$ cat src/rtl/shift_pkg.sv
// shift_pkg: shared types, defaults and effective-amount helper for the shift pass scheduler
package shift_pkg;
  typedef enum logic [1:0] {OP_LSR, OP_LSL, OP_ASR, OP_ROR} op_e;
  typedef enum logic [1:0] {IDLE, SHIFT, DONE} state_e;
  localparam int WIDTH_DEF = 8;
  localparam int MAX_STEP_DEF = 4;
  // Amount actually worth shifting: saturates logical/arith shifts, wraps rotates
  function automatic logic [31:0] eff_amount(input logic [1:0] op, input logic [31:0] amount,
                                             input logic [31:0] width);
    logic [31:0] lim;
    lim = (op == OP_ASR) ? width - 32'd1 : width;
    return (op == OP_ROR) ? amount % width : ((amount < lim) ? amount : lim);
  endfunction
endpackage

$ cat src/rtl/shift_pass_scheduler_rr_arb2.sv
// rr_arb2: two-way round-robin arbiter favouring the requester that did not win last
module rr_arb2 (
  input  logic [1:0] valid,
  input  logic       last_grant,
  output logic [1:0] grant,
  output logic       grant_id
);
  always_comb begin
    grant_id = valid[1] & (~valid[0] | ~last_grant);
    grant = {valid[1] & grant_id, valid[0] & ~grant_id};
  end
endmodule

$ cat src/rtl/shift_pass_scheduler.sv
// shift_pass_scheduler: arbitrates two requesters onto a pass-limited shifter and loops passes to completion
module shift_pass_scheduler
  import shift_pkg::*;
#(
  parameter int WIDTH = WIDTH_DEF,
  parameter int MAX_STEP = MAX_STEP_DEF,
  parameter int AMT_W = 8
) (
  input  logic             clk,
  input  logic             rst,
  input  logic             req0_valid,
  output logic             req0_ready,
  input  logic [WIDTH-1:0] req0_value,
  input  logic [AMT_W-1:0] req0_amount,
  input  logic [1:0]       req0_op,
  input  logic             req1_valid,
  output logic             req1_ready,
  input  logic [WIDTH-1:0] req1_value,
  input  logic [AMT_W-1:0] req1_amount,
  input  logic [1:0]       req1_op,
  output logic [WIDTH-1:0] sh_value,
  output logic [7:0]       sh_amount,
  output logic [1:0]       sh_op,
  input  logic [WIDTH-1:0] sh_result,
  output logic             rsp_valid,
  input  logic             rsp_ready,
  output logic [WIDTH-1:0] rsp_result,
  output logic             rsp_id
);
  state_e state, state_nx;
  logic [WIDTH-1:0] acc, sel_value;
  logic [AMT_W-1:0] rem, step, sel_amount, eff;
  logic [1:0] op_r, sel_op, grant;
  logic id_r, last_grant, grant_id, accept;
  rr_arb2 u_arb (
    .valid({req1_valid, req0_valid}),
    .last_grant(last_grant),
    .grant(grant),
    .grant_id(grant_id)
  );
  always_comb begin
    step = (rem < AMT_W'(MAX_STEP)) ? rem : AMT_W'(MAX_STEP);
    req0_ready = (state == IDLE) && grant[0] && !rst;
    req1_ready = (state == IDLE) && grant[1] && !rst;
    accept = req0_ready | req1_ready;
    sel_value = grant_id ? req1_value : req0_value;
    sel_amount = grant_id ? req1_amount : req0_amount;
    sel_op = grant_id ? req1_op : req0_op;
    eff = AMT_W'(eff_amount(sel_op, 32'(sel_amount), 32'(WIDTH)));
    sh_value = acc;
    sh_op = op_r;
    sh_amount = (state == SHIFT) ? 8'(step) : 8'd0;
    rsp_valid = (state == DONE);
    rsp_result = rsp_valid ? acc : '0;
    rsp_id = rsp_valid & id_r;
    state_nx = (state == IDLE)  ? (accept ? ((eff == '0) ? DONE : SHIFT) : IDLE) :
               (state == SHIFT) ? ((rem == step) ? DONE : SHIFT) :
               (rsp_ready ? IDLE : DONE);
  end
  always_ff @(posedge clk or posedge rst) begin
    if (rst) begin
      state <= IDLE;
      acc <= '0;
      rem <= '0;
      op_r <= '0;
      id_r <= 1'b0;
      last_grant <= 1'b1;
    end else begin
      state <= state_nx;
      if (accept) begin
        acc <= sel_value;
        op_r <= sel_op;
        id_r <= grant_id;
        last_grant <= grant_id;
        rem <= eff;
      end else if (state == SHIFT) begin
        acc <= sh_result;
        rem <= rem - step;
      end
    end
  end
endmodule
$ cat config.mk
export PLATFORM = ihp-sg13g2
export DESIGN_NAME = shift_pass_scheduler
export DESIGN_NICKNAME = d
export VERILOG_FILES = /design/src/rtl/shift_pkg.sv /design/src/rtl/shift_pass_scheduler_rr_arb2.sv /design/src/rtl/shift_pass_scheduler.sv
export SDC_FILE = /design/constraint.sdc
export NUM_CORES = 1
export LEC_CHECK = 0
export BUFFER_PORTS_ARGS = -buffer_cell sg13g2_buf_2
export CORE_UTILIZATION = 40
export CTS_CLUSTER_DIAMETER = 120
export CTS_CLUSTER_SIZE = 4
export DETAILED_ROUTE_END_ITERATION = 7
export PLACE_DENSITY = 0.81
export RECOVER_POWER = 25
export SLEW_MARGIN = 20
export SYNTH_ARGS = -nofsm -noshare
export SYNTH_HDL_FRONTEND = slang
export SYNTH_SLANG_ARGS = --single-unit
$ cat constraint.sdc
create_clock -name clk -period 1.3 [get_ports clk]
set_input_delay 0.26 -clock clk [delete_from_list [all_inputs] [get_ports clk]]
set_output_delay 0.26 -clock clk [all_outputs]
set_load 0.03 [all_outputs]
; Word level (Yosys, flattened, before mapping)
; Cells that the tools add are included.
[word_totals]
regBits = 22
word_cells = 50
[op_classes]
addsub = 1
magnitude_cmp = 2
n_eq_ne = 5
muxes = 19
bitwise_logic = 9
reduce_logical = 8
[ops]
columns = op, n
row1 = 8-bit 2-to-1 mux, 11
row2 = 2-bit 2-to-1 mux, 7
row3 = 8-bit equality test, 1
row4 = 8-bit zero test, 1
row5 = 8-bit by 3-bit < comparator with 1-bit output (second input constant), 1
row6 = 8-bit by 4-bit < comparator with 1-bit output, 1
row7 = 8-bit subtractor, 1
row8 = 2-bit equality test (second input constant), 3
row9 = 1-bit bitwise AND, 4
row10 = 1-bit logical AND, 4
row11 = 4-bit 2-to-1 mux, 1
row12 = 1-bit NOT, 3
row13 = 2-bit by 1-bit equality test with 1-bit output (second input constant), 1
row14 = 2-bit zero test, 1
row15 = 1-bit bitwise OR, 2
row16 = 2-bit nonzero test, 1
row17 = 1-bit zero test, 1

; Longest topological paths before layout
; Gate-level depths: netlist of the first run.
[logic_depth]
word_depth = 13
depth_mapped = 7

; Cells and area by module
; A second synthesis of the first run with hierarchy kept.
[hier_totals]
hier_cells = 178
hier_area_um2 = 2670.6
[modules_own_cells]
columns = mod, n_inst, cells_per_inst, area_per_inst_um2
row1 = shift_pass_scheduler, 1, 173, 2630.7
row2 = rr_arb2, 1, 5, 39.9

; Worst setup path before layout of the first run
; OpenSTA, ideal clock, no wires.
[synth_path]
kind = in2out
startpoint = input rst
endpoint = output req0_ready
arrival_time_ns = 0.910
setup_slack_ns = 0.130
path_stages = 4
n_path_buf = 1
path_cell_list = nor3_2 > nand2b_1 > buf_1 > nor2_1
[synth_between]
elab_chain_cells = 2
[synth_lines]
columns = item, line_no
row1 = "start, declared", shift_pass_scheduler.sv:10  ; input logic rst,
row2 = 1-bit zero test (no source line), -
row3 = 1-bit logical AND, shift_pass_scheduler.sv:43  ; req0_ready = (state == IDLE) && grant[0] && !rst;
row4 = "end, declared", shift_pass_scheduler.sv:12  ; output logic req0_ready,
; No other way between the ends.

; Worst setup path in the final report of the first run
[layout_path]
startpoint = register rem[5]
endpoint = output sh_amount[1]
[layout_between]
elab_chain_cells = 3
[layout_lines]
columns = item, line_no
row1 = "start, declared", shift_pass_scheduler.sv:32  ; logic [AMT_W-1:0] rem, step, sel_amount, eff;
row2 = "start signal, assigned", shift_pass_scheduler.sv:78  ; rem <= rem - step;
row3 = 8-bit by 3-bit < comparator with 1-bit output, shift_pass_scheduler.sv:42  ; step = (rem < AMT_W'(MAX_STEP)) ? rem : AMT_W'(MAX_STEP);
row4 = 8-bit 2-to-1 mux, shift_pass_scheduler.sv:42
row5 = 8-bit 2-to-1 mux, shift_pass_scheduler.sv:52  ; sh_amount = (state == SHIFT) ? 8'(step) : 8'd0;
row6 = "end, declared", shift_pass_scheduler.sv:22  ; output logic [7:0] sh_amount,
; No other way between the ends.

==> summary.txt, run 1 <==
maximum number of pins on one net before global-route repair: 9
Max-cap violations: 0
post-synthesis cell type with the largest combined area: sg13g2_dfrbpq_1
#FFs+latches synth: 22
average via count per standard cell: 5.57
die boundary height: 115 um
Worst IR Drop VDD: 15.4 mV
mean instance size in the synthesized netlist: 14.6 sq um
GR Util Metal3: 10.6%
Critical Path Slowest Stage Cell: sg13g2_dfrbpq_2
via count of the first global-routing pass: 1570
Critical Path Start Type: flip-flop
Layout Skew: 2.55 ps
share of the yosys chip area belonging to registers: 41.7%
clock tree from TritonCTS: built
Metal4 wire length: 126 um
Initial Util: 42.7%
GPL Wtd Cong: 0.554
Synth Cell Area: 0.00259 sq mm
crit path cell chain: nor4_2 > and3_2 > and2_1 > buf_2
buffer cell driving the clock tree root: sg13g2_buf_4
critical path start-end classification: reg -> out
dominant combinational cell family by area after synthesis: simple AND/OR/NAND/NOR gates
Worst Path Max Fanout: 4
result of the run: finished, final reports clean
worst r2r src: state[0]
GR Overflow Total: 0
antenna diode instance count: 0
WHS Endpoint: sh_value[3]
H-tree depth: 2
Crit. End Element: output pin
vias post-DR: 1493
length of routed wiring on Metal2: 3510 um
clock net sink count: 22
parity-gate share of the synthesized area counting xor and xnor cells: 1.12%
Data required, critical path: 1040 ps
setup slack of the most critical reg-to-reg path: 190 ps
global-route wire length before repair: 10200 um
horizontal die dimension: 115 um
share of Yosys cell area claimed by the top area cell type: 41.7%
Tapcell Cnt: 0
first drt pass iteration count: 4
max-fanout violation count: 0
most frequent cells after synthesis: sg13g2_dfrbpq_1 (22), sg13g2_and2_1 (21), sg13g2_o21ai_1 (16), sg13g2_a22oi_1 (13), sg13g2_nor2_1 (13)
Power Dens Cells: 896 mW/mm^2
area growth from synthesis to layout: 32.2%
count of antenna-violating nets left after detailed routing: 0
pin slew with the least headroom to its limit: 219 ps
Rows: 20
compound-gate portion of the synthesized area: 16.7%
Metal4 track demand over resource in global routing: 0%
static leakage power: 185 nW
number of I/O pins: 79
final routed DRC violation total: 0
number of distinct library cell variants in the gate-level netlist after synthesis: 27
full die area: 0.0133 sq mm
total length of routed wires: 6540 um
overall power of the completed layout: 3.06 mW
number of nets in the finished design: 317
Register-to-Register Path Depth: 6
Final Hold Fails: 0
routed len/inst: 24.4 um
antenna violations before repair: 0
cts bufs inserted: 5
Worst Hold Depth: 3
critical register-to-register path endpoint: rem[1]
final number of max-transition violations: 0
post-route cell area: 0.00342 sq mm
IO Port Bufs: 73
CP peak stage delay: 210 ps
grt Metal2 use: 17.5%
Hold/Removal Path Class: in -> reg
hold path startpoint: req0_value[3]
Post-Route Utilization: 56.4%
Synth Instances: 177
total negative slack: 0 ps
GRT Total Usage: 6.81%
Synth Flop Type: sg13g2_dfrbpq_1
main area contributors after synthesis: sg13g2_dfrbpq_1 (42%), sg13g2_and2_1 (7.4%), sg13g2_o21ai_1 (5.6%)
Initial DRC Count: 148
Clock Latency Late Sink: 190 ps
Metal3 routed wirelength: 2880 um
Worst-path clk slew: 40 ps
data arrival at the endpoint of the critical path: 970 ps
time the final worst path needs with I/O delays and setup: 1230 ps
maximum clock path buffer count: 2
final worst path period share: 94.4%
core footprint: 0.00606 sq mm
area of placed instances: 0.00330 sq mm
Most Used Layer, Global Route: Metal2
max-slew headroom at the worst pin: 91.3%
number of warnings reported in the yosys synthesis log: 1
number of setup violations in the final report: 0
maximum clock frequency: 0.815 GHz
proportion of layout cells with a drive suffix above 1: 34.3%
half-perimeter wire length of the detailed placement result: 5530 um
mux share of post-synthesis cell area: 4.91%
area share of and/or/nand/nor cells after synthesis: 30.4%
cell with the most instances after synthesis: sg13g2_dfrbpq_1
==> timing repair <==
item / 4_1_cts / 5_1_grt
pin swaps: 0 / 1
hold buffers: 0 / 0
setup endpoints to repair: 5 / 6
hold endpoints to repair: 0 / 0
setup buffers: 0 / 4
gates resized for setup: 1 / 4
==> worst max-delay path: cells and delay by family, from the launching register on <==
family                 cells  cell delay, ps
and+or+nand+nor            3             450
buffers and inverters      1             110
DFF                        1             210
==> layout by cell type, fill, tap and decap left out, types with 5 or more instances in the layout <==
master and count:
sg13g2_a21oi_1 12, sg13g2_and2_1 21, sg13g2_a22oi_1 13, sg13g2_dfrbpq_1 21, sg13g2_buf_2 74, sg13g2_nand2_1 10, sg13g2_mux2_1 7, sg13g2_o21ai_1 16
sg13g2_nor2_1 13, sg13g2_tielo 5, sg13g2_buf_1 18, sg13g2_buf_4 5, sg13g2_inv_1 8, sg13g2_nand3_1 7, sg13g2_nand2b_1 5
==> per-stage QoR <==
step / worst slack (ps) / hold WS, ps / instances
finish: 73.1 / 272 / 268
CTS: 23.9 / 265 / 264
detailed placement: 104 / 289 / 257
floorplan: 130 / 259 / 181
global route: -17.8 / 266 / 268
global placement: 114 / 274 / 257
==> metal layers <==
layer / vias to the layer above / share of wire [%]
Metal5: - / 0.24
Metal4: 3 / 1.9
Metal3: 30 / 44
Metal2: 649 / 54
Metal1: 811 / -
==> layout make-up <==
cell class	instances	area (sq um)
repair buffers	92	802
clock inverters	2	10.9
fillers	349	2640
tie cells	5	36.3
flip-flops and latches	22	1080
multi-input cells	136	1390
clock buffers	5	72.6
inverters	6	32.7
==> worst max path at each step <==
stage	from	endpoint	slack [ps]	cells past startpoint
CTS	rem[5]	sh_amount[1]	20	4
global placement	rst	rem[1]	110	7
floorplan	rst	req0_ready	130	4
global route	state[0]	req1_ready	-20	4
detailed placement	rst	rem[1]	100	7
finish	rem[5]	sh_amount[1]	70	4
==> kinds of logic after synthesis <==
family          after synthesis
simple gates                 83
compound gates               44
flops                        22
buf+inv                      18
mux                           7
xor+xnor                      2
other cells                   1
==> sequential cells by signal, summed over array words and instances (netlist names) <==
register / count
last_grant: 1
sh_value: 8
rem: 8
sh_op: 2
id_r: 1
state: 2
==> power by group <==
part	internal [mW]	switching [mW]
Sequential	1.34	0.149
Clock	0.146	0.144
Combinational	0.527	0.755
Note: power is estimated with default switching activity, not from simulation.
==> run 2, diff against run 1 <==
--- a/config.mk
+++ b/config.mk
@@ -11,7 +11,6 @@
 export CTS_CLUSTER_SIZE = 4
 export DETAILED_ROUTE_END_ITERATION = 7
 export PLACE_DENSITY = 0.81
-export RECOVER_POWER = 25
 export SLEW_MARGIN = 20
 export SYNTH_ARGS = -nofsm -noshare
 export SYNTH_HDL_FRONTEND = slang
==> constraint.sdc (replaced) <==
create_clock -name clk -period 1.3 [get_ports clk]
set_input_delay 0.26 -clock clk [delete_from_list [all_inputs] [get_ports clk]]
set_output_delay 0.26 -clock clk [all_outputs]
set_load 0.02 [all_outputs]
==> run 2 against run 1 <==
Net effect: clock power about the same; design area unchanged; sequential power about the same.
==> summary.txt, run 2 (same netlist as run 1, synthesis figures left out) <==
worst-case setup slack after placement: 98.7 ps (-4.88 ps)
average via count per standard cell: 5.50 (-1.3%)
Crit. End Element: output pin
maximum clock frequency: 0.822 GHz (+0.90%)
clock share of power: 9.7% (+0.2 points)
Final Hold Fails: 0 (unchanged)
hold path startpoint: sh_result[5]
net switching power figure: 947 uW (-9.6%)
final routed DRC violation total: 0 (unchanged)
number of setup violations in the final report: 0 (unchanged)
buffer cell driving the clock tree root: sg13g2_buf_4
cts bufs inserted: 5 (unchanged)
first drt pass iteration count: 4 (unchanged)
part of the total power dissipated in combinational logic: 39.9% (-1.9 points)
vias post-DR: 1473 (-1.3%)
GR Overflow Total: 0 (unchanged)
critical path start-end classification: reg -> out
IO Port Bufs: 73 (unchanged)
area growth from synthesis to layout: 32.2% (unchanged)
horizontal die dimension: 115 um (unchanged)
most common cell after layout, fill and taps aside: sg13g2_buf_2
Worst IR Drop VDD: 8.57 mV (-44%)
Max-cap violations: 0 (unchanged)
data arrival at the endpoint of the critical path: 960 ps (about the same)
antenna violations before repair: 0 (unchanged)
Initial Util: 42.7% (unchanged)
final worst path period share: 93.5% (-0.84 points)
half-perimeter wire length of the detailed placement result: 5360 um (-3.0%)
area of placed instances: 0.00329 sq mm (-0.22%)
number of I/O pins: 79 (unchanged)
antenna diode instance count: 0 (unchanged)
full die area: 0.0133 sq mm (unchanged)
H-tree depth: 2 (unchanged)
GRT Total Usage: 6.43% (-0.38 points)
maximum number of pins on one net before global-route repair: 9 (unchanged)
post-route cell area: 0.00342 sq mm (unchanged)
core footprint: 0.00606 sq mm (unchanged)
Data required, critical path: 1040 ps (about the same)
routed len/inst: 23.7 um (-2.8%)
count of placed standard cells including taps: 256 (-0.39%)
Initial DRC Count: 86 (-42%)
max-fanout violation count: 0 (unchanged)
max-slew headroom at the worst pin: 92.0% (+0.77 points)
number of nets in the finished design: 317 (unchanged)
Clock Latency Late Sink: 190 ps (about the same)
die boundary height: 115 um (unchanged)
total length of routed wires: 6360 um (-2.8%)
switching power as a share of total power: 32.0% (-2.1 points)
RSZ-0062 raised after global routing: false
worst r2r src: last_grant
clock net sink count: 22 (unchanged)
clock tree from TritonCTS: built
proportion of layout cells with a drive suffix above 1: 34.0% (-0.37 points)
via count of the first global-routing pass: 1531 (-2.5%)
number of buffers inserted for hold repair after clock tree synthesis: 0 (unchanged)
most frequent cells in the layout: sg13g2_buf_2 (75), sg13g2_dfrbpq_1 (22), sg13g2_and2_1 (21)
final number of max-transition violations: 0 (unchanged)
Tapcell Cnt: 0 (unchanged)
pin slew with the least headroom to its limit: 200 ps (-19.4 ps)
proportion of power drawn by flip-flops and latches: 50.4% (+1.7 points)
Layout Skew: 1.43 ps (-1.12 ps)
Critical Path Start Type: flip-flop
static leakage power: 183 nW (-0.91%)
Hold/Removal Path Class: in -> reg
maximum clock path buffer count: 2 (unchanged)
Rows: 20 (unchanged)
min setup slack post-route: 84.0 ps (+10.9 ps)
Worst Path Max Fanout: 4 (unchanged)
global-route wire length before repair: 9700 um (-5.3%)
count of non-filler cells in the finished layout: 268 (unchanged)
count of antenna-violating nets left after detailed routing: 0 (unchanged)
cell internal power dissipation: 2.01 mW (-0.39%)
critical path startpoint: state[0]
total negative slack: 0 ps (unchanged)
result of the run: finished, final reports clean
GPL Wtd Cong: 0.556 (+0.34%)
time the final worst path needs with I/O delays and setup: 1220 ps (-10.9 ps)
Worst-path clk slew: 40 ps (about the same)
Power Dens Cells: 864 mW/mm^2 (-3.5%)
## run 2: area by class of cell
class	count	area (sq um)
inverter	6	32.7
fill	353	2640
tie	5	36.3
clock inverter	2	10.9
multi-input combinational	136	1390
clock buffer	5	72.6
sequential	22	1080
timing repair buffer	92	804
## run 2: critical path, stage by stage, from the launching register on
cell and delay (ps):
sg13g2_dfrbpq_1 220, sg13g2_nor2b_2 160, sg13g2_and3_1 170, sg13g2_and2_1 110, sg13g2_buf_2 100
## run 2: worst paths after layout
path	cells past startpoint	slack, ps	endpoint
min reg2reg	2	300	rem[7]
min in group asynchronous	2	360	sh_value[1]
min	3	280	sh_value[5]
max in group asynchronous	3	670	sh_value[4]
max reg2reg	5	230	rem[3]
max	4	80	sh_amount[1]
## run 2: metrics by stage
stage                     hold WS, ps  utilization (%)  power (mW)
after global routing              267             56.4        3.14
final                             279             56.4        2.96
after floorplan                   259                -        2.22
after detailed placement          275             54.3        2.65
after CTS                         270             56.0        2.95
after global placement            275             54.3        2.63
## run 2: power groups by stage
| stage | Sequential, mW | Combinational [mW] | Clock (mW) |
|---|---|---|---|
| 2_1_floorplan | 1.55 | 0.669 | 0 |
| 3_3_place_gp | 1.49 | 1.14 | 0 |
| 3_5_place_dp | 1.50 | 1.15 | 0 |
| 4_1_cts | 1.49 | 1.16 | 0.292 |
| 5_1_grt | 1.52 | 1.30 | 0.324 |
| 6_report | 1.49 | 1.18 | 0.287 |
## run 2: timing repair
| item | CTS | global route |
|---|---|---|
| setup buffers | 2 | 3 |
| pin swaps | 0 | 1 |
| gates resized for setup | 1 | 2 |
| endpoints found under the setup margin | 3 | 8 |
| hold endpoints to repair | 0 | 0 |
## run 2: metal layers
layer	routed length, um	GRT usage [%]	vias to the layer above
Metal5	0	0	-
Metal1	-	-	810
Metal4	76	0	0
Metal3	2850	10.1	16
Metal2	3430	16.5	647
==> run 3, diff against run 2 <==
--- a/config.mk
+++ b/config.mk
@@ -10,8 +10,9 @@
 export CTS_CLUSTER_DIAMETER = 120
 export CTS_CLUSTER_SIZE = 4
 export DETAILED_ROUTE_END_ITERATION = 7
-export PLACE_DENSITY = 0.81
+export PLACE_DENSITY = 0.8
 export SLEW_MARGIN = 20
 export SYNTH_ARGS = -nofsm -noshare
 export SYNTH_HDL_FRONTEND = slang
+export SYNTH_HIERARCHICAL = 1
 export SYNTH_SLANG_ARGS = --single-unit
==> run 3 against run 2 <==
Net effect: design area rose by 6.5%; core utilization up 0.14 points; fmax decreased by 3.8%; clock-buffer cell count stayed put; total power grew 11%.
==> summary.txt, run 3 <==
global-route wire length before repair: 9830 um (+1.3%)
most frequent cells after synthesis: sg13g2_dfrbpq_1 (22), sg13g2_nand2_1 (19), sg13g2_o21ai_1 (18), sg13g2_a21oi_1 (16)
Synth Instances: 178 (+0.56%)
RSZ-0062 raised after global routing: true
die boundary height: 117 um (+1.1%)
mean instance size in the synthesized netlist: 15.0 sq um (+2.6%)
count of antenna-violating nets left after detailed routing: 0 (unchanged)
GR Overflow Total: 0 (unchanged)
clock net sink count: 22 (unchanged)
CP most frequent cell: sg13g2_nor4_2
Critical Path Slowest Stage Cell: sg13g2_dfrbpq_2
half-perimeter wire length of the detailed placement result: 5320 um (-0.86%)
antenna violations before repair: 0 (unchanged)
Power Dens Cells: 899 mW/mm^2 (+4.0%)
CP peak stage delay: 190 ps (-30 ps)
GPL Wtd Cong: 0.580 (+4.2%)
maximum clock path buffer count: 2 (unchanged)
buffer cell driving the clock tree root: sg13g2_buf_4
number of buffers and inverters on the critical path: 1 (unchanged)
Max-cap violations: 0 (unchanged)
Synth Cell Area: 0.00267 sq mm (+3.2%)
number of I/O pins: 79 (unchanged)
antenna diode instance count: 0 (unchanged)
first drt pass iteration count: 4 (unchanged)
average via count per standard cell: 5.28 (-3.9%)
final routed DRC violation total: 0 (unchanged)
data arrival at the endpoint of the critical path: 1000 ps (+40 ps)
Tapcell Cnt: 0 (unchanged)
total length of routed wires: 6300 um (-0.87%)
Initial Util: 41.5% (-1.2 points)
H-tree depth: 2 (unchanged)
max-slew headroom at the worst pin: 90.9% (-1.2 points)
final number of max-transition violations: 0 (unchanged)
share of Yosys cell area claimed by the top area cell type: 40.4% (-1.3 points)
main area contributors after synthesis: sg13g2_dfrbpq_1 (40%), sg13g2_mux2_1 (8.8%), sg13g2_o21ai_1 (6.1%)
proportion of layout cells with a drive suffix above 1: 38.4% (+4.4 points)
number of nets in the finished design: 328 (+3.5%)
Data required, critical path: 1040 ps (about the same)
sequential cell area: 0.00108 sq mm (+0.51%)
filler instances: 369 (+4.5%)
most frequent cells in the layout: sg13g2_buf_2 (77), sg13g2_nand2_1 (19), sg13g2_dfrbpq_1 (19), sg13g2_buf_1 (19), sg13g2_o21ai_1 (18)
horizontal die dimension: 117 um (+1.1%)
Critical Path Start Type: flip-flop
Worst Path Max Fanout: 4 (unchanged)
full die area: 0.0136 sq mm (+2.2%)
number of setup violations in the final report: 0 (unchanged)
#FFs+latches synth: 22 (unchanged)
max-fanout violation count: 0 (unchanged)
Final Hold Fails: 0 (unchanged)
count of non-filler cells in the finished layout: 279 (+4.1%)
time the final worst path needs with I/O delays and setup: 1260 ps (+47.9 ps)
cell with the most instances after synthesis: sg13g2_dfrbpq_1
number of distinct library cell variants in the gate-level netlist after synthesis: 30 (+11%)
post-synthesis cell type with the largest combined area: sg13g2_dfrbpq_1
number of warnings reported in the yosys synthesis log: 4 (+3)
via count of the first global-routing pass: 1520 (-0.72%)
core footprint: 0.00644 sq mm (+6.3%)
length of routed wiring on Metal2: 3680 um (+7.3%)
top cell family by delay on the critical path: simple AND/OR/NAND/NOR gates
multi-input logic area: 0.00143 sq mm (+2.9%)
clock tree from TritonCTS: built
Worst-path clk slew: 40 ps (about the same)
crit path cell chain: nor4_2 > nand2b_1 > nor4_2 > buf_2
pin slew with the least headroom to its limit: 229 ps (+28.9 ps)
most common cell after layout, fill and taps aside: sg13g2_buf_2
highest signal layer in the routed design: Metal4
routed len/inst: 22.6 um (-4.8%)
Metal4 wire length: 116 um (+53%)
area growth from synthesis to layout: 36.4%
critical path start-end classification: reg -> out
overall power of the completed layout: 3.27 mW (+11%)
Worst IR Drop VDD: 7.14 mV (-17%)
maximum clock frequency: 0.791 GHz (-3.8%)
Synth Flop Type: sg13g2_dfrbpq_1
static leakage power: 197 nW (+7.8%)
share of the yosys chip area belonging to registers: 40.4% (-1.3 points)
vias post-DR: 1474 (+0.068%)
IO Port Bufs: 73 (unchanged)
Hold/Removal Path Class: reg -> reg
Layout Skew: 3.72 ps (+2.29 ps)
Crit. End Element: output pin
Metal3 routed wirelength: 2510 um (-12%)
result of the run: finished, final reports clean
number of buffers inserted for hold repair after clock tree synthesis: 0 (unchanged)
maximum number of pins on one net before global-route repair: 9 (unchanged)
count of placed standard cells including taps: 265 (+3.5%)
final worst path period share: 97.2% (+3.7 points)
Clock Latency Late Sink: 190 ps (about the same)
Rows: 21 (+5.0%)
Initial DRC Count: 98 (+14%)
GRT Total Usage: 6.40% (-0.036 points)
cts bufs inserted: 5 (unchanged)
-- run 3: worst paths after layout --
path,start,endpoint,slack (ps),cells past startpoint
worst max-delay path,rem[4],sh_amount[0],40,4
worst min-delay path,last_grant,last_grant,290,2
worst max register to register,last_grant,sh_value[3],110,10
worst min register to register,last_grant,last_grant,290,2
max in group asynchronous,rst,sh_op[0],610,3
min in group asynchronous,rst,rem[4],430,2
-- run 3: routing by layer --
metal | track usage [%] | vias up
Metal5 | 0 | -
Metal1 | - | 821
Metal3 | 9.07 | 24
Metal2 | 17.7 | 629
Metal4 | 0 | 0
-- run 3: cell families after synthesis --
family / synth area share (%)
and+or+nand+nor: 27.9
AOI/OAI and AO/OA: 14.7
DFF: 40.4
buffers and inverters: 7.34
muxes: 8.83
xor gates and xnor gates: 0.544
other: 0.272
-- run 3: metrics by stage --
stage	hold WS [ps]	util (%)	TNS, ps	cell area (sq um)	setup slack, ps
after detailed placement	277	53.4	-4.28	3440	-4.08
after global placement	274	53.4	0	3440	3.63
after CTS	283	55.4	0	3570	1.93
after global routing	298	56.6	-77.0	3640	-59.6
after floorplan	263	-	0	2700	67.0
final	288	56.6	0	3640	36.1
-- run 3: final cells by class --
class	instances	area share, %
multi-input combinational	133	39.1
sequential	22	29.7
timing repair buffer	103	26.5
clock inverter	2	0.299
inverter	9	1.34
clock buffer	5	1.99
tie	5	0.996
-- run 3: worst min-delay path, cell delays in order, from the launching register on --
cell             delay, ps
sg13g2_dfrbpq_1        180
sg13g2_nand2_1          40
sg13g2_o21ai_1          40
-- run 3: repair_timing --
item                                    in CTS  in global routing
setup buffers                                3                  4
pin swaps                                    1                  1
endpoints found under the setup margin      10                 12
resized for setup                            3                 10
endpoints found under the hold margin        0                  0
-- run 3: power breakdown --
part	switching, mW	internal [mW]
Clock	0.141	0.146
Sequential	0.159	1.34
Combinational	0.738	0.746
Total	1.04	2.24
